<file path="config.mk">
export PLATFORM = ihp-sg13g2
export DESIGN_NAME = i2c_frame_timer
export DESIGN_NICKNAME = d
export VERILOG_FILES = /design/src/rtl/i2c_pkg.sv /design/src/rtl/i2c_bit_counter.sv /design/src/rtl/i2c_frame_timer.sv
export SDC_FILE = /design/constraint.sdc
export NUM_CORES = 1
export LEC_CHECK = 0
export BUFFER_PORTS_ARGS = -buffer_cell sg13g2_buf_2
export CAP_MARGIN = 20
export CORE_MARGIN = 24
export CORE_UTILIZATION = 35
export CTS_CLUSTER_SIZE = 6
export DETAILED_ROUTE_END_ITERATION = 6
export SLEW_MARGIN = 0
export SYNTH_ARGS = -nofsm -noshare
export SYNTH_HDL_FRONTEND = slang
export SYNTH_SLANG_ARGS = --single-unit
</file>
<file path="constraint.sdc">
create_clock -name clk -period 1.11 [get_ports clk]
set_input_delay 0.222 -clock clk [delete_from_list [all_inputs] [get_ports clk]]
set_output_delay 0.222 -clock clk [all_outputs]
set_load 0.02 [all_outputs]
</file>
<file path="src/rtl/i2c_pkg.sv">
// Shared types and bus-level constants for the I2C slave frame timer.
package i2c_pkg;

    typedef enum logic [3:0] {
        S_IDLE      = 4'd0,
        S_ARMED     = 4'd1,
        S_DATA      = 4'd2,
        S_ACK_PREP  = 4'd3,
        S_ACK_CHECK = 4'd4,
        S_ACK_DONE  = 4'd5,
        S_HOLD      = 4'd6
    } frame_state_t;

    localparam logic I2C_ACK  = 1'b0;
    localparam logic I2C_NACK = 1'b1;

endpackage

</file>
<file path="src/rtl/i2c_bit_counter.sv">
// Per-frame bit counter; stops at DATA_BITS and flags the terminal count.
module i2c_bit_counter #(
    parameter int DATA_BITS = 8,
    parameter int CNT_W     = $clog2(DATA_BITS + 1)
) (
    input  logic             clk,
    input  logic             rst,
    input  logic             clear,
    input  logic             inc,
    output logic [CNT_W-1:0] count,
    output logic             tc
);

    localparam logic [CNT_W-1:0] TERMINAL = CNT_W'(DATA_BITS);
    localparam logic [CNT_W-1:0] ONE      = CNT_W'(1);

    logic [CNT_W-1:0] r_count;

    // clear together with inc restarts the count at the first bit of a new frame
    always_ff @(posedge clk) begin
        if (rst) begin
            r_count <= '0;
        end else if (clear) begin
            r_count <= inc ? ONE : '0;
        end else if (inc && (r_count != TERMINAL)) begin
            r_count <= r_count + ONE;
        end
    end

    assign count = r_count;
    assign tc    = (r_count == TERMINAL);

endmodule

</file>
<file path="src/rtl/i2c_frame_timer.sv">
// Slave-side I2C frame sequencer: bit timing, address phase, ack slot handling and abort detection.
module i2c_frame_timer
    import i2c_pkg::*;
#(
    parameter int DATA_BITS = 8,
    parameter int CNT_W     = $clog2(DATA_BITS + 1),
    parameter int FCNT_W    = 8
) (
    input  logic              clk,
    input  logic              rst,
    input  logic              start,
    input  logic              stop,
    input  logic              rising_edge,
    input  logic              falling_edge,
    input  logic              sda_in,
    input  logic              address_match,
    output logic [CNT_W-1:0]  bit_index,
    output logic              shift_en,
    output logic              load_tx,
    output logic              byte_received,
    output logic              ack_drive,
    output logic              ack_prep,
    output logic              ack_check,
    output logic              ack_done,
    output logic              addr_phase,
    output logic              tx_mode,
    output logic              master_nack,
    output logic              abort,
    output logic [FCNT_W-1:0] frame_count
);

    frame_state_t      r_state;
    logic              r_shift_en;
    logic              r_load_tx;
    logic              r_byte_rx;
    logic              r_master_nack;
    logic              r_abort;
    logic              r_addr_phase;
    logic              r_tx_mode;
    logic              r_nack;
    logic              r_last_sda;
    logic [FCNT_W-1:0] r_frame_count;

    logic              w_rise;
    logic              w_fall;
    logic              w_cnt_clear;
    logic              w_cnt_inc;
    logic              w_cnt_tc;
    logic [CNT_W-1:0]  w_bit_cnt;
    logic              w_midframe;

    function automatic logic [FCNT_W-1:0] sat_inc(input logic [FCNT_W-1:0] v);
        return (&v) ? v : v + FCNT_W'(1);
    endfunction

    // simultaneous SCL edges are illegal; the rising edge wins
    assign w_rise = rising_edge;
    assign w_fall = falling_edge & ~rising_edge;

    assign w_midframe = ((r_state == S_DATA) && (w_bit_cnt != '0)) ||
                        (r_state == S_ACK_PREP) || (r_state == S_ACK_CHECK);

    always_comb begin
        w_cnt_clear = 1'b0;
        w_cnt_inc   = 1'b0;
        if (stop || start) begin
            w_cnt_clear = 1'b1;
        end else if (w_rise) begin
            case (r_state)
                S_ARMED, S_ACK_DONE: begin
                    w_cnt_clear = 1'b1;
                    w_cnt_inc   = 1'b1;
                end
                S_DATA:  w_cnt_inc = ~w_cnt_tc;
                default: ;
            endcase
        end
    end

    i2c_bit_counter #(
        .DATA_BITS (DATA_BITS),
        .CNT_W     (CNT_W)
    ) u_bit_counter (
        .clk   (clk),
        .rst   (rst),
        .clear (w_cnt_clear),
        .inc   (w_cnt_inc),
        .count (w_bit_cnt),
        .tc    (w_cnt_tc)
    );

    always_ff @(posedge clk) begin
        if (rst) begin
            r_state       <= S_IDLE;
            r_shift_en    <= 1'b0;
            r_load_tx     <= 1'b0;
            r_byte_rx     <= 1'b0;
            r_master_nack <= 1'b0;
            r_abort       <= 1'b0;
            r_addr_phase  <= 1'b0;
            r_tx_mode     <= 1'b0;
            r_nack        <= 1'b0;
            r_last_sda    <= 1'b0;
            r_frame_count <= '0;
        end else begin
            r_shift_en    <= 1'b0;
            r_load_tx     <= 1'b0;
            r_byte_rx     <= 1'b0;
            r_master_nack <= 1'b0;
            r_abort       <= 1'b0;
            if (stop) begin
                if (r_state != S_IDLE) begin
                    r_abort      <= w_midframe;
                    r_state      <= S_IDLE;
                    r_tx_mode    <= 1'b0;
                    r_addr_phase <= 1'b0;
                    r_nack       <= 1'b0;
                end
            end else if (start) begin
                r_abort       <= w_midframe;
                r_state       <= S_ARMED;
                r_addr_phase  <= 1'b1;
                r_nack        <= 1'b0;
                r_frame_count <= '0;
            end else begin
                case (r_state)
                    S_ARMED, S_ACK_DONE: begin
                        if (w_rise) begin
                            r_state    <= S_DATA;
                            r_shift_en <= 1'b1;
                            r_last_sda <= sda_in;
                        end
                    end
                    S_DATA: begin
                        if (w_rise && !w_cnt_tc) begin
                            r_shift_en <= 1'b1;
                            r_last_sda <= sda_in;
                        end else if (w_fall && w_cnt_tc) begin
                            if (r_addr_phase && !address_match) begin
                                r_state <= S_HOLD;
                            end else begin
                                r_state   <= S_ACK_PREP;
                                r_byte_rx <= 1'b1;
                                // R/W is the last bit of the address frame
                                if (r_addr_phase) begin
                                    r_tx_mode <= r_last_sda;
                                end
                            end
                        end
                    end
                    S_ACK_PREP: begin
                        if (w_rise) begin
                            r_state <= S_ACK_CHECK;
                            if (r_tx_mode && !r_addr_phase && (sda_in == I2C_NACK)) begin
                                r_master_nack <= 1'b1;
                                r_nack        <= 1'b1;
                            end
                        end
                    end
                    S_ACK_CHECK: begin
                        if (w_fall) begin
                            if (r_nack) begin
                                r_state <= S_HOLD;
                            end else begin
                                r_state       <= S_ACK_DONE;
                                r_frame_count <= sat_inc(r_frame_count);
                                r_addr_phase  <= 1'b0;
                                r_load_tx     <= r_tx_mode;
                            end
                        end
                    end
                    default: ;
                endcase
            end
        end
    end

    assign bit_index     = w_bit_cnt;
    assign shift_en      = r_shift_en;
    assign load_tx       = r_load_tx;
    assign byte_received = r_byte_rx;
    assign master_nack   = r_master_nack;
    assign abort         = r_abort;
    assign addr_phase    = r_addr_phase;
    assign tx_mode       = r_tx_mode;
    assign frame_count   = r_frame_count;
    assign ack_prep      = (r_state == S_ACK_PREP);
    assign ack_check     = (r_state == S_ACK_CHECK);
    assign ack_done      = (r_state == S_ACK_DONE);
    assign ack_drive     = (ack_prep || ack_check) && (r_addr_phase || !r_tx_mode);

endmodule

</file>
---- After elaboration in Yosys (flattened, before gate mapping) ----
Cells that the tools add are included.
word-level totals
  flip-flop bits (word level) ............. 25
  bits in latches ......................... 0
  bits in writable memories ............... 0
  bits in read-only memories .............. 0
  output and inout bits ................... 23
  logic and storage cells ................. 143
  memories ................................ 0
operators by class
  add/sub/neg operators ................... 2
  multiply operators ...................... 0
  divide/modulo/power cells ............... 0
  order comparisons ....................... 0
  equal/unequal tests ..................... 21
  shift-type cells ........................ 0
  multiplexer cells ....................... 54
  bitwise logic cells ..................... 10
  reductions and logical operators ........ 44
operator list
  kind                 number
  $mux 4               10
  $mux 8               5
  $mux 1               33
  $ne 4x4->1 const B   4
  $pmux 4 s4           1
  $reduce_bool 3->1    5
  $reduce_and 7->1     2
  $reduce_bool 2->1    7
  $reduce_or 6->1      2
  $ne 2x2->1 const B   5
  $reduce_and 5->1     2
  $not 1->1            9
  $add 8x1->8 const B  1
  $eq 4x2->1 const B   2
  $eq 4x3->1 const B   2
  $logic_and 1x1->1    8
  $ne 4x3->1 const B   2
  $reduce_and 4->1     2
  $reduce_and 8->1     1
  $reduce_bool 4->1    2
  $ne 2x1->1 const B   3
  $pmux 1 s2           3
  $reduce_bool 6->1    1
  $logic_or 1x1->1     5
  11 further kinds     14

---- Depth between registers and ports, before layout ----
Gate-level depths: netlist of the first run.
  depth after elaboration ................. 8
  gate-level depth with buffers ........... 7
  mapped depth without buffers ............ 5

---- Hierarchy ----
Synthesis of the first run repeated with hierarchy kept, for this count alone.
second synthesis, totals
  cell total of the unflattened synthesis .. 170
  area, all modules ....................... 2,632.6 µm²
modules (own cells, without submodules)
  module           times used  cells an instance  area each (µm²)
  i2c_frame_timer  1           147                2,233.5
  i2c_bit_counter  1           23                 399.1

---- Worst setup path after synthesis of the first run ----
Ideal clock, no wire load.
  path kind ............................... register -> register
  start ................................... register u_bit_counter.r_count[0] (netlist: u_bit_counter.count[0])
  end ..................................... register r_tx_mode (netlist: tx_mode)
  setup time .............................. 118 ps
  arrival time ............................ 978 ps
  path slack .............................. 15 ps
  cell stages (with the launch flop) ...... 6
  path buffers ............................ 0
  cell sequence ........................... dfrbpq_1 -> nor3_1 -> nand2_1 -> nor3_1 -> nand4_1 -> mux2_1
between the ends
  cells in the longest elaborated chain, start to end .. 5
  elaborated cells between the ends (all ways) .. 7
  those cells by class .................... eq/ne: 2; reduce/logical: 5
ends and longest elaborated chain
  item                                   line                    text
  start: declaration                     i2c_bit_counter.sv:17   logic [CNT_W-1:0] r_count;
  start signal: assignment               i2c_bit_counter.sv:24   r_count <= inc ? ONE : '0;
  start signal: assignment               i2c_bit_counter.sv:26   r_count <= r_count + ONE;
  $eq 4x4->1 (*)                         i2c_bit_counter.sv:31   assign tc = (r_count == TERMINAL);
  $logic_not 1->1                        i2c_frame_timer.sv:135  if (w_rise && !w_cnt_tc) begin
  $logic_and 1x1->1                      i2c_frame_timer.sv:135
  $ne 2x2->1 (no source line)            --
  $reduce_and 7->1 (no source line) (*)  --
  end signal: assignment                 i2c_frame_timer.sv:146  r_tx_mode <= r_last_sda;
  end: declaration                       i2c_frame_timer.sv:39   logic r_tx_mode;
Every way passes the cells marked *; elsewhere a longest branch is shown, timed or not.
A chain may end at the register's enable or synchronous reset.

---- Final worst setup path of the first run ----
  start ................................... register r_state[0]
  end ..................................... output port ack_drive
between the ends
  cells in the longest elaborated chain, start to end .. 3
  elaborated cells between the ends (all ways) .. 4
  those cells by class .................... eq/ne: 2; reduce/logical: 2
ends and longest elaborated chain
  item                                      line                                            text
  start: declaration                        i2c_frame_timer.sv:32                           frame_state_t r_state;
  start signal: assignment                  i2c_frame_timer.sv:94                           r_state <= S_IDLE;
  start signal: assignment                  i2c_frame_timer.sv:114                          r_state <= S_IDLE;
  start signal: assignment                  i2c_frame_timer.sv:121                          r_state <= S_ARMED;
  $eq 4x2->1 or $eq 4x3->1 (tied branches)  i2c_frame_timer.sv:187, i2c_frame_timer.sv:188
  $logic_or 1x1->1 (*)                      i2c_frame_timer.sv:190                          assign ack_drive = (ack_prep || ack_check) && (r_addr_phase || !r_tx_mode);
  $logic_and 1x1->1 (*)                     i2c_frame_timer.sv:190
  end: declaration                          i2c_frame_timer.sv:21                           output logic ack_drive,
Marks and branches as above.

==> results.toml, run 1 <==
[power_and_ir_drop]
pwr-share-seq_pct = 71.9
powerDensity_nw_per_um2 = 465
p_switching_w = 0.000257
max-vdd-ir-drop_mv = 4.23
power_w = 0.00163
p_sw_share_pct = 15.7
cellLeakagePower_nw = 239
p_int_w = 0.00138
pwr-share-clk_pct = 22.0
combPwrFrac_pct = 6.1

[min_path]
holdCritStartpoint = "sda_in"
hold_end = "master_nack"
min_path_type = "in2reg"
whs_path_depth = 4

[cts]
clkTransAtPathRegs_ps = 50
htree_num_levels = 2
clock_latency_ps = 200
clock_sinks = 24
root_buffer = "buf_4"
cts_tree = "built"
cts_made_buffers = 5
cts_buffer_depth = 2

[drt]
routed_wl_mm = 6.20
detail-route-antenna-nets = 0
via_per_inst = 5.64
wl_per_cell_um = 22.9
vias = 1529
routedLengthmetal2_mm = 3.50
remaining_drc_errors = 0
wl_metal4_um = 268
wl_metal3_mm = 2.43
dr.first_iter.drc_count = 109
firstDrtPassIters = 4

[placement]
gp_congestion = 0.470
place_area_um2 = 3200
dp_hpwl_mm = 4.63
io_buffers = 30

[yosys]
synthCells = 173
muxShareOfSynthArea_pct = 2.09
synth_comb_area_leader = "simple AND/OR/NAND/NOR gates"
synth_area_um2 = 2600
avgSynthCellArea_um2 = 15.0
synth_simple_gate_area_share_pct = 35.2
synth_xor_area_share_pct = 0
ys_warn_count = 1
synth-compound-area-share_pct = 12.6
synth-seq-cells = 24
seq_area_frac_synth_pct = 45.2
synth_cell_types = 30

[global_route]
grt_pass1_wl_mm = 9.27
grt_max_degree = 9
gr-total-overflow = 0
first_global_vias = 1482
antenna_found_initial = 0
grt_use_total_pct = 4.56

[cells_and_area]
mostFrequentLayoutCell = "buf_1"
nets = 281
antenna_cells = 0
final_cell_mix = "buf_1, buf_2, tiehi"
multi_input_area_um2 = 1380
area_growth_pct = 35.2
stdcell_area_um2 = 3510
num-fill-cells = 438
final_core_util_pct = 49.2
drive_above_1_share_pct = 24.7
regArea_um2 = 1180

[run_status]
violations = "negative setup slack"
status = "complete, but fails checks"

[setup_path]
reg2reg_to = "tx_mode"
cp-end-kind = "output pin"
reg2reg_slack_ps = 0
worstSetupPathType = "reg2out"
r2r_cells = 7
crit_required_ps = 890
critical_path.startpoint_type = "register"
arrival_ps = 900
worst_r2r_startpoint = "r_state[0]"
cp_max_fo = 3

[sta]
period_minus_slack_ps = 1120
slew_headroom_pct = 90.3
finalCritPeriodShare_pct = 101
worstMarginPinSlew_ps = 244
finalMaxSlewViolations = 0
fin_skew_ps = 8.84
drv_fanout = 0
fin_ws_ps = -14.4
max_clock_freq_mhz = 889
hold_viol = 0
setup_violations = 2
grt_setup_unrepaired = "true"

[die]
die_w_um = 134
tapCellCount = 0
dieArea_um2 = 18000
core_area_um2 = 7150
row_count = 22
fp.dieH_um = 134
ioPinCount = 31
start_util_pct = 36.4

[flow_run]
max-cap-violations = 0
power groups by stage:
stage	logic, W	clock network (W)	registers (W)
2_1_floorplan	0.0000548	0	0.00119
3_3_place_gp	0.0000900	0	0.00119
3_5_place_dp	0.0000896	0	0.00119
4_1_cts	0.0000916	0.000369	0.00117
5_1_grt	0.000111	0.000402	0.00117
6_report	0.0000997	0.000359	0.00118
state kept, by name, indices dropped and copies added, names as in the netlist:
| signal | count |
|---|---|
| shift_en | 1 |
| u_bit_counter.count | 4 |
| abort | 1 |
| byte_received | 1 |
| master_nack | 1 |
| r_last_sda | 1 |
| addr_phase | 1 |
| load_tx | 1 |
| tx_mode | 1 |
| frame_count | 8 |
| r_state | 3 |
| r_nack | 1 |
timing repair:
| item | 4_1_cts | 5_1_grt |
|---|---|---|
| endpoints found under the hold margin | 0 | 0 |
| setup buffers | 7 | 8 |
| hold buffers | 0 | 0 |
| pin swaps | 2 | 16 |
| gates resized for setup | 10 | 14 |
| setup endpoints to repair | 6 | 20 |
logic make-up (layout without fill, tap and decap cells):
group                  count (synthesis)  count (layout)
other                                  1              24
AOI/OAI and AO/OA                     34              34
and+or+nand+nor                       97              97
DFF                                   24              24
muxes                                  3               3
buffers and inverters                 14              89
cell type report:
class,instances,area share [%]
inverter,6,0.929
multi-input combinational,134,39.3
tie,24,4.96
clock buffer,5,2.07
timing repair buffer,78,19.2
sequential,24,33.6
critical path, cell delays in order, from the launching register on:
cell	delay, ps
dfrbpq_2	200
nand2b_2	130
buf_8	90
nor2_2	70
nor2_1	40
nor2_1	50
buf_2	110
cells in the mapped netlist:
cell | instances | area [um^2]
dfrbpq_1 | 24 | 1180
a21oi_1 | 17 | 154
nor2_1 | 17 | 123
nand2_1 | 12 | 87.1
nor3_1 | 12 | 109
o21ai_1 | 12 | 109
nor2b_1 | 9 | 81.6
and2_1 | 7 | 63.5
nand4_1 | 7 | 76.2
inv_1 | 6 | 32.7
nand2b_1 | 6 | 54.4
nand3_1 | 5 | 45.4
nor4_1 | 4 | 43.5
or3_1 | 4 | 50.8
and3_1 | 3 | 38.1
buf_1 | 3 | 21.8
buf_2 | 3 | 27.2
mux2_1 | 3 | 54.4
nand2b_2 | 3 | 43.5
or2_1 | 3 | 27.2
a221oi_1 | 2 | 29.0
a22oi_1 | 2 | 21.7
and4_1 | 2 | 29.0
a21o_1 | 1 | 12.7
buf_4 | 1 | 14.5
buf_8 | 1 | 23.6
nand3b_1 | 1 | 12.7
nor3_2 | 1 | 16.3
or4_1 | 1 | 14.5
tiehi | 1 | 7.26
through the flow:
stage / instances / hold WS, ps / setup TNS (ps) / worst slack [ps]
3_3_place_gp: 251 / 324 / 0 / 7.02
3_5_place_dp: 251 / 328 / -19.2 / -19.2
6_report: 271 / 272 / -22.5 / -14.4
5_1_grt: 271 / 279 / -546 / -79.9
4_1_cts: 263 / 206 / -8.81 / -8.81
2_1_floorplan: 196 / 313 / 0 / 14.6
layer usage:
layer	GRT usage, %	vias to the layer above	part of all wire, %
Metal2	12.0	681	56
Metal1	-	801	-
Metal5	0	-	0
Metal3	6.84	47	39
Metal4	0	0	4.3
how the worst max path moves through the flow:
stage	start	end	slack, ps	cells after the start
5_1_grt	r_state[0]	r_last_sda	-80	7
3_3_place_gp	rising_edge	frame_count[6]	7	7
2_1_floorplan	u_bit_counter.count[0]	tx_mode	10	5
4_1_cts	r_state[0]	ack_drive	-9	6
6_report	r_state[0]	ack_drive	-10	6
3_5_place_dp	rising_edge	frame_count[7]	-20	6
Note: power is estimated with default switching activity, not from simulation.
==> run 2: changes to the inputs <==
- CORE_UTILIZATION: 35 -> 25
==> run 2 against run 1 <==
Die area increased by 25%. The run now ends clean. Critical path type unchanged. Critical endpoint unchanged. Clock skew decreased by 4.0 ps. Largest power group unchanged. Sequential power about the same. Wire length decreased by 3.4%.
==> results.toml, run 2 (synthesis results as in run 1) <==
[die]
die_w_um = 150
dieArea_um2 = 22500
core_area_um2 = 10000
row_count = 26
ioPinCount = 31
start_util_pct = 26.0
tapCellCount = 0
fp.dieH_um = 150

[sta]
fin_ws_ps = 22.9
worstMarginPinSlew_ps = 244
finalMaxSlewViolations = 0
slew_headroom_pct = 90.3
hold_viol = 0
max_clock_freq_mhz = 920
fin_skew_ps = 4.80
drv_fanout = 0
setup_violations = 0
grt_setup_unrepaired = "true"
finalCritPeriodShare_pct = 97.9
period_minus_slack_ps = 1090

[global_route]
grt_max_degree = 9
grt_pass1_wl_mm = 9.18
antenna_found_initial = 0
gr-total-overflow = 0
grt_use_total_pct = 3.67
first_global_vias = 1479

[setup_path]
crit_family = "simple AND/OR/NAND/NOR gates"
crit_chain = "nand2b_2, buf_8, nor2_2, nor2_2, nor2_2, buf_8"
cp_max_fo = 3
critPathMostFrequentCell = "nor2_2"
crit_required_ps = 890
cp_slowest_cell = "dfrbpq_2"
startpoint = "r_state[0]"
cp-end-kind = "output pin"
arrival_ps = 870
worst-path-buf-inv = 2
slowest_delay_ps = 190
worstSetupPathType = "reg2out"
critical_path.startpoint_type = "register"
worst_r2r_startpoint = "r_state[0]"

[run_status]
status = "complete, no violations"

[cts]
clock_sinks = 24
htree_num_levels = 2
cts_made_buffers = 5
cts_tree = "built"
clkTransAtPathRegs_ps = 50
clock_latency_ps = 190
cts_buffer_depth = 2
root_buffer = "buf_4"

[cells_and_area]
nets = 280
largest_register_ffs = 8
mostFrequentLayoutCell = "buf_1"
num-fill-cells = 666
final_core_util_pct = 35.3
final_cell_mix = "buf_1, buf_2, tiehi"
multi_input_area_um2 = 1350
regArea_um2 = 1180
stdcell_area_um2 = 3530
area_growth_pct = 35.6
drive_above_1_share_pct = 23.7
antenna_cells = 0

[drt]
wl_per_cell_um = 22.2
topRoutingLayerUsed = "Metal4"
wl_metal4_um = 255
vias = 1539
routedLengthmetal2_mm = 3.33
routed_wl_mm = 5.99
dr.first_iter.drc_count = 70
via_per_inst = 5.70
wl_metal3_mm = 2.41
firstDrtPassIters = 4
detail-route-antenna-nets = 0
remaining_drc_errors = 0

[power_and_ir_drop]
max-vdd-ir-drop_mv = 3.06
cellLeakagePower_nw = 416
power_w = 0.00163
powerDensity_nw_per_um2 = 462

[min_path]
min_path_type = "in2reg"
holdCritStartpoint = "rst"

[placement]
place_area_um2 = 3240
gp_congestion = 0.462
io_buffers = 30
pre_cts_slack_ps = -14.6
dp_hpwl_mm = 4.71

[flow_run]
max-cap-violations = 0
[run 2: cell types whose count changed in the layout (fill, tap and decap cells not counted), moves of 2 or more]
cell | before | now
buf_2 | 37 | 32
a21oi_1 | 14 | 17
a21oi_2 | 3 | 0
buf_4 | 6 | 9
buf_8 | 2 | 4
[run 2: timing repair]
action,in CTS,in global routing
setup endpoints to repair,6,20
hold buffers,0,0
resized for setup,11,14
gates cloned,0,0
setup buffers,5,5
pin swaps,4,10
[run 2: power breakdown]
group,internal (W),switching (W)
clock,0.000166,0.000190
combinational,0.0000365,0.0000590
sequential,0.00117,0.00000308
[run 2: area by class of cell]
class / count / area share, %
multi-input cells: 134 / 38.4
repair buffers: 77 / 20.2
flip-flops and latches: 24 / 33.5
tie cells: 24 / 4.94
clock buffers: 5 / 2.06
inverters: 6 / 0.926
[run 2: layer usage]
metal / up-vias / global-route usage [%]
Metal3: 52 / 5.38
Metal2: 682 / 9.84
Metal5: - / 0
Metal1: 805 / -
Metal4: 0 / 0
[run 2: worst reg2reg max path, stage by stage, from the launching register on]
cell and delay, ps:
dfrbpq_2 190, nand2b_2 130, buf_4 100, or4_1 180, nor3_2 90, nand4_1 110
a221oi_1 140
[run 2: path summary, 6_finish.rpt]
kind | to | cells after the start | slack, ps
max | ack_drive | 6 | 20
min | frame_count[1] | 2 | 210
max reg2reg | frame_count[7] | 6 | 30
min reg2reg | frame_count[5] | 2 | 330
[run 2: stage by stage]
step | hold WS, ps | setup TNS [ps] | instances
3_3_place_gp | 319 | 0 | 255
6_report | 206 | 0 | 270
5_1_grt | 209 | -242 | 270
3_5_place_dp | 328 | -80.9 | 255
4_1_cts | 199 | 0 | 265
2_1_floorplan | 313 | 0 | 196
==> run 3: changes to the inputs <==
- CORE_ASPECT_RATIO: not set -> 1.5
- SETUP_SLACK_MARGIN: not set -> 0.5
==> run 3 against run 2 <==
Clock power increased by 13%. Power increased by 4.4%. Clock-buffer cell count increased by 3. The run now ends with negative setup slack unresolved. Critical path type unchanged.
==> results.toml, run 3 (synthesis results as in run 1) <==
[die]
start_util_pct = 25.9
fp.dieH_um = 173
core_area_um2 = 10000
ioPinCount = 31
dieArea_um2 = 22700
tapCellCount = 0
die_w_um = 131
row_count = 32

[drt]
firstDrtPassIters = 4
routed_wl_mm = 6.61
wl_metal3_mm = 2.59
wl_metal4_um = 468
routedLengthmetal2_mm = 3.52
detail-route-antenna-nets = 0
dr.first_iter.drc_count = 129
via_per_inst = 5.61
vias = 1633
remaining_drc_errors = 0
wl_per_cell_um = 22.7

[min_path]
holdCritStartpoint = "stop"
min_path_type = "in2reg"

[setup_path]
reg2reg_slack_ps = 40
critical_path.startpoint_type = "register"
startpoint = "r_state[0]"
cp_max_fo = 4
worst_r2r_startpoint = "r_state[0]"
arrival_ps = 890
cp-end-kind = "output pin"
worstSetupPathType = "reg2out"
crit_required_ps = 890

[sta]
worstMarginPinSlew_ps = 254
grt_setup_unrepaired = "true"
drv_fanout = 0
fin_skew_ps = 5.76
max_clock_freq_mhz = 897
fin_ws_ps = -4.90
finalCritPeriodShare_pct = 100
slew_headroom_pct = 89.9
finalMaxSlewViolations = 0
setup_violations = 1
period_minus_slack_ps = 1110
hold_viol = 0

[power_and_ir_drop]
powerDensity_nw_per_um2 = 389
power_w = 0.00170
cellLeakagePower_nw = 389
max-vdd-ir-drop_mv = 4.66

[cells_and_area]
nets = 298
drive_above_1_share_pct = 38.8
mostFrequentLayoutCell = "buf_1"
largest_register_ffs = 8
area_growth_pct = 68.0
final_cell_mix = "buf_1, buf_2, buf_8"
antenna_cells = 0
layout.cells.non_filler = 291
num-fill-cells = 639

[placement]
io_buffers = 30
dp.cells = 247
pre_cts_slack_ps = -62.5
gp_congestion = 0.485
dp_hpwl_mm = 4.64

[cts]
cts_buffer_depth = 2
clkTransAtPathRegs_ps = 50
cts_tree = "built"
htree_num_levels = 2
clock_sinks = 24
clock_latency_ps = 200
root_buffer = "buf_4"
cts_made_buffers = 5

[global_route]
grt_use_total_pct = 4.03
grt_max_degree = 9
grt_pass1_wl_mm = 10.4
gr-total-overflow = 0
first_global_vias = 1633
antenna_found_initial = 0

[run_status]
violations = "negative setup slack"
status = "complete, but fails checks"

[flow_run]
max-cap-violations = 0
==> run 3: changes by cell type in the layout (fill, tap and decap cells not counted), sizes merged <==
| cell | change |
|---|---|
| buf | +21 |
==> run 3: report_power, final <==
| group | internal [W] | switching [W] |
|---|---|---|
| registers | 0.00117 | 0.00000264 |
| logic | 0.0000527 | 0.0000677 |
| clock network | 0.000197 | 0.000203 |
| total | 0.00142 | 0.000274 |
==> run 3: path summary, 6_finish.rpt <==
kind	cells after the start	endpoint
hold / removal	3	frame_count[4]
setup / recovery	6	ack_drive
hold reg to reg	1	frame_count[2]
setup reg to reg	5	frame_count[7]
==> run 3: through the flow <==
step / hold WS, ps / utilization (%) / TNS, ps / instance area (um^2)
floorplan: 313 / - / 0 / 2860
global placement: 300 / 32.1 / -281 / 3220
detailed placement: 303 / 32.1 / -457 / 3220
CTS: 256 / 39.6 / 0 / 3970
global route: 277 / 43.5 / -453 / 4370
finish: 270 / 43.5 / -4.90 / 4370
==> run 3: area by class of cell <==
class	count	area [um^2]	share of cell area, %
Clock buffer	8	94.3	2.16
Inverter	6	32.7	0.748
Multi-Input combinational cell	134	1440	33.0
Sequential cell	24	1210	27.7
Tie cell	24	174	3.99
Timing Repair Buffer	95	1420	32.5
==> run 3: metal layers <==
layer | part of all wire, % | vias up | GRT usage [%]
Metal1 | - | 846 | -
Metal2 | 53 | 717 | 10.6
Metal3 | 39 | 68 | 5.68
Metal4 | 7.1 | 2 | 0.437
Metal5 | 0.39 | - | 0
==> run 3: critical path, stage by stage (launching register included) <==
cell,delay [ps]
dfrbpq_2,200
nand2b_2,130
buf_8,90
nor2_2,70
nor2_2,50
nor2_2,70
buf_8,90
==> run 3: timing repair <==
| item | in CTS | in global routing |
|---|---|---|
| gates resized for setup | 58 | 38 |
| hold buffers | 0 | 0 |
| setup buffers | 26 | 10 |
| setup endpoints to repair | 47 | 47 |
| pin swaps | 16 | 13 |
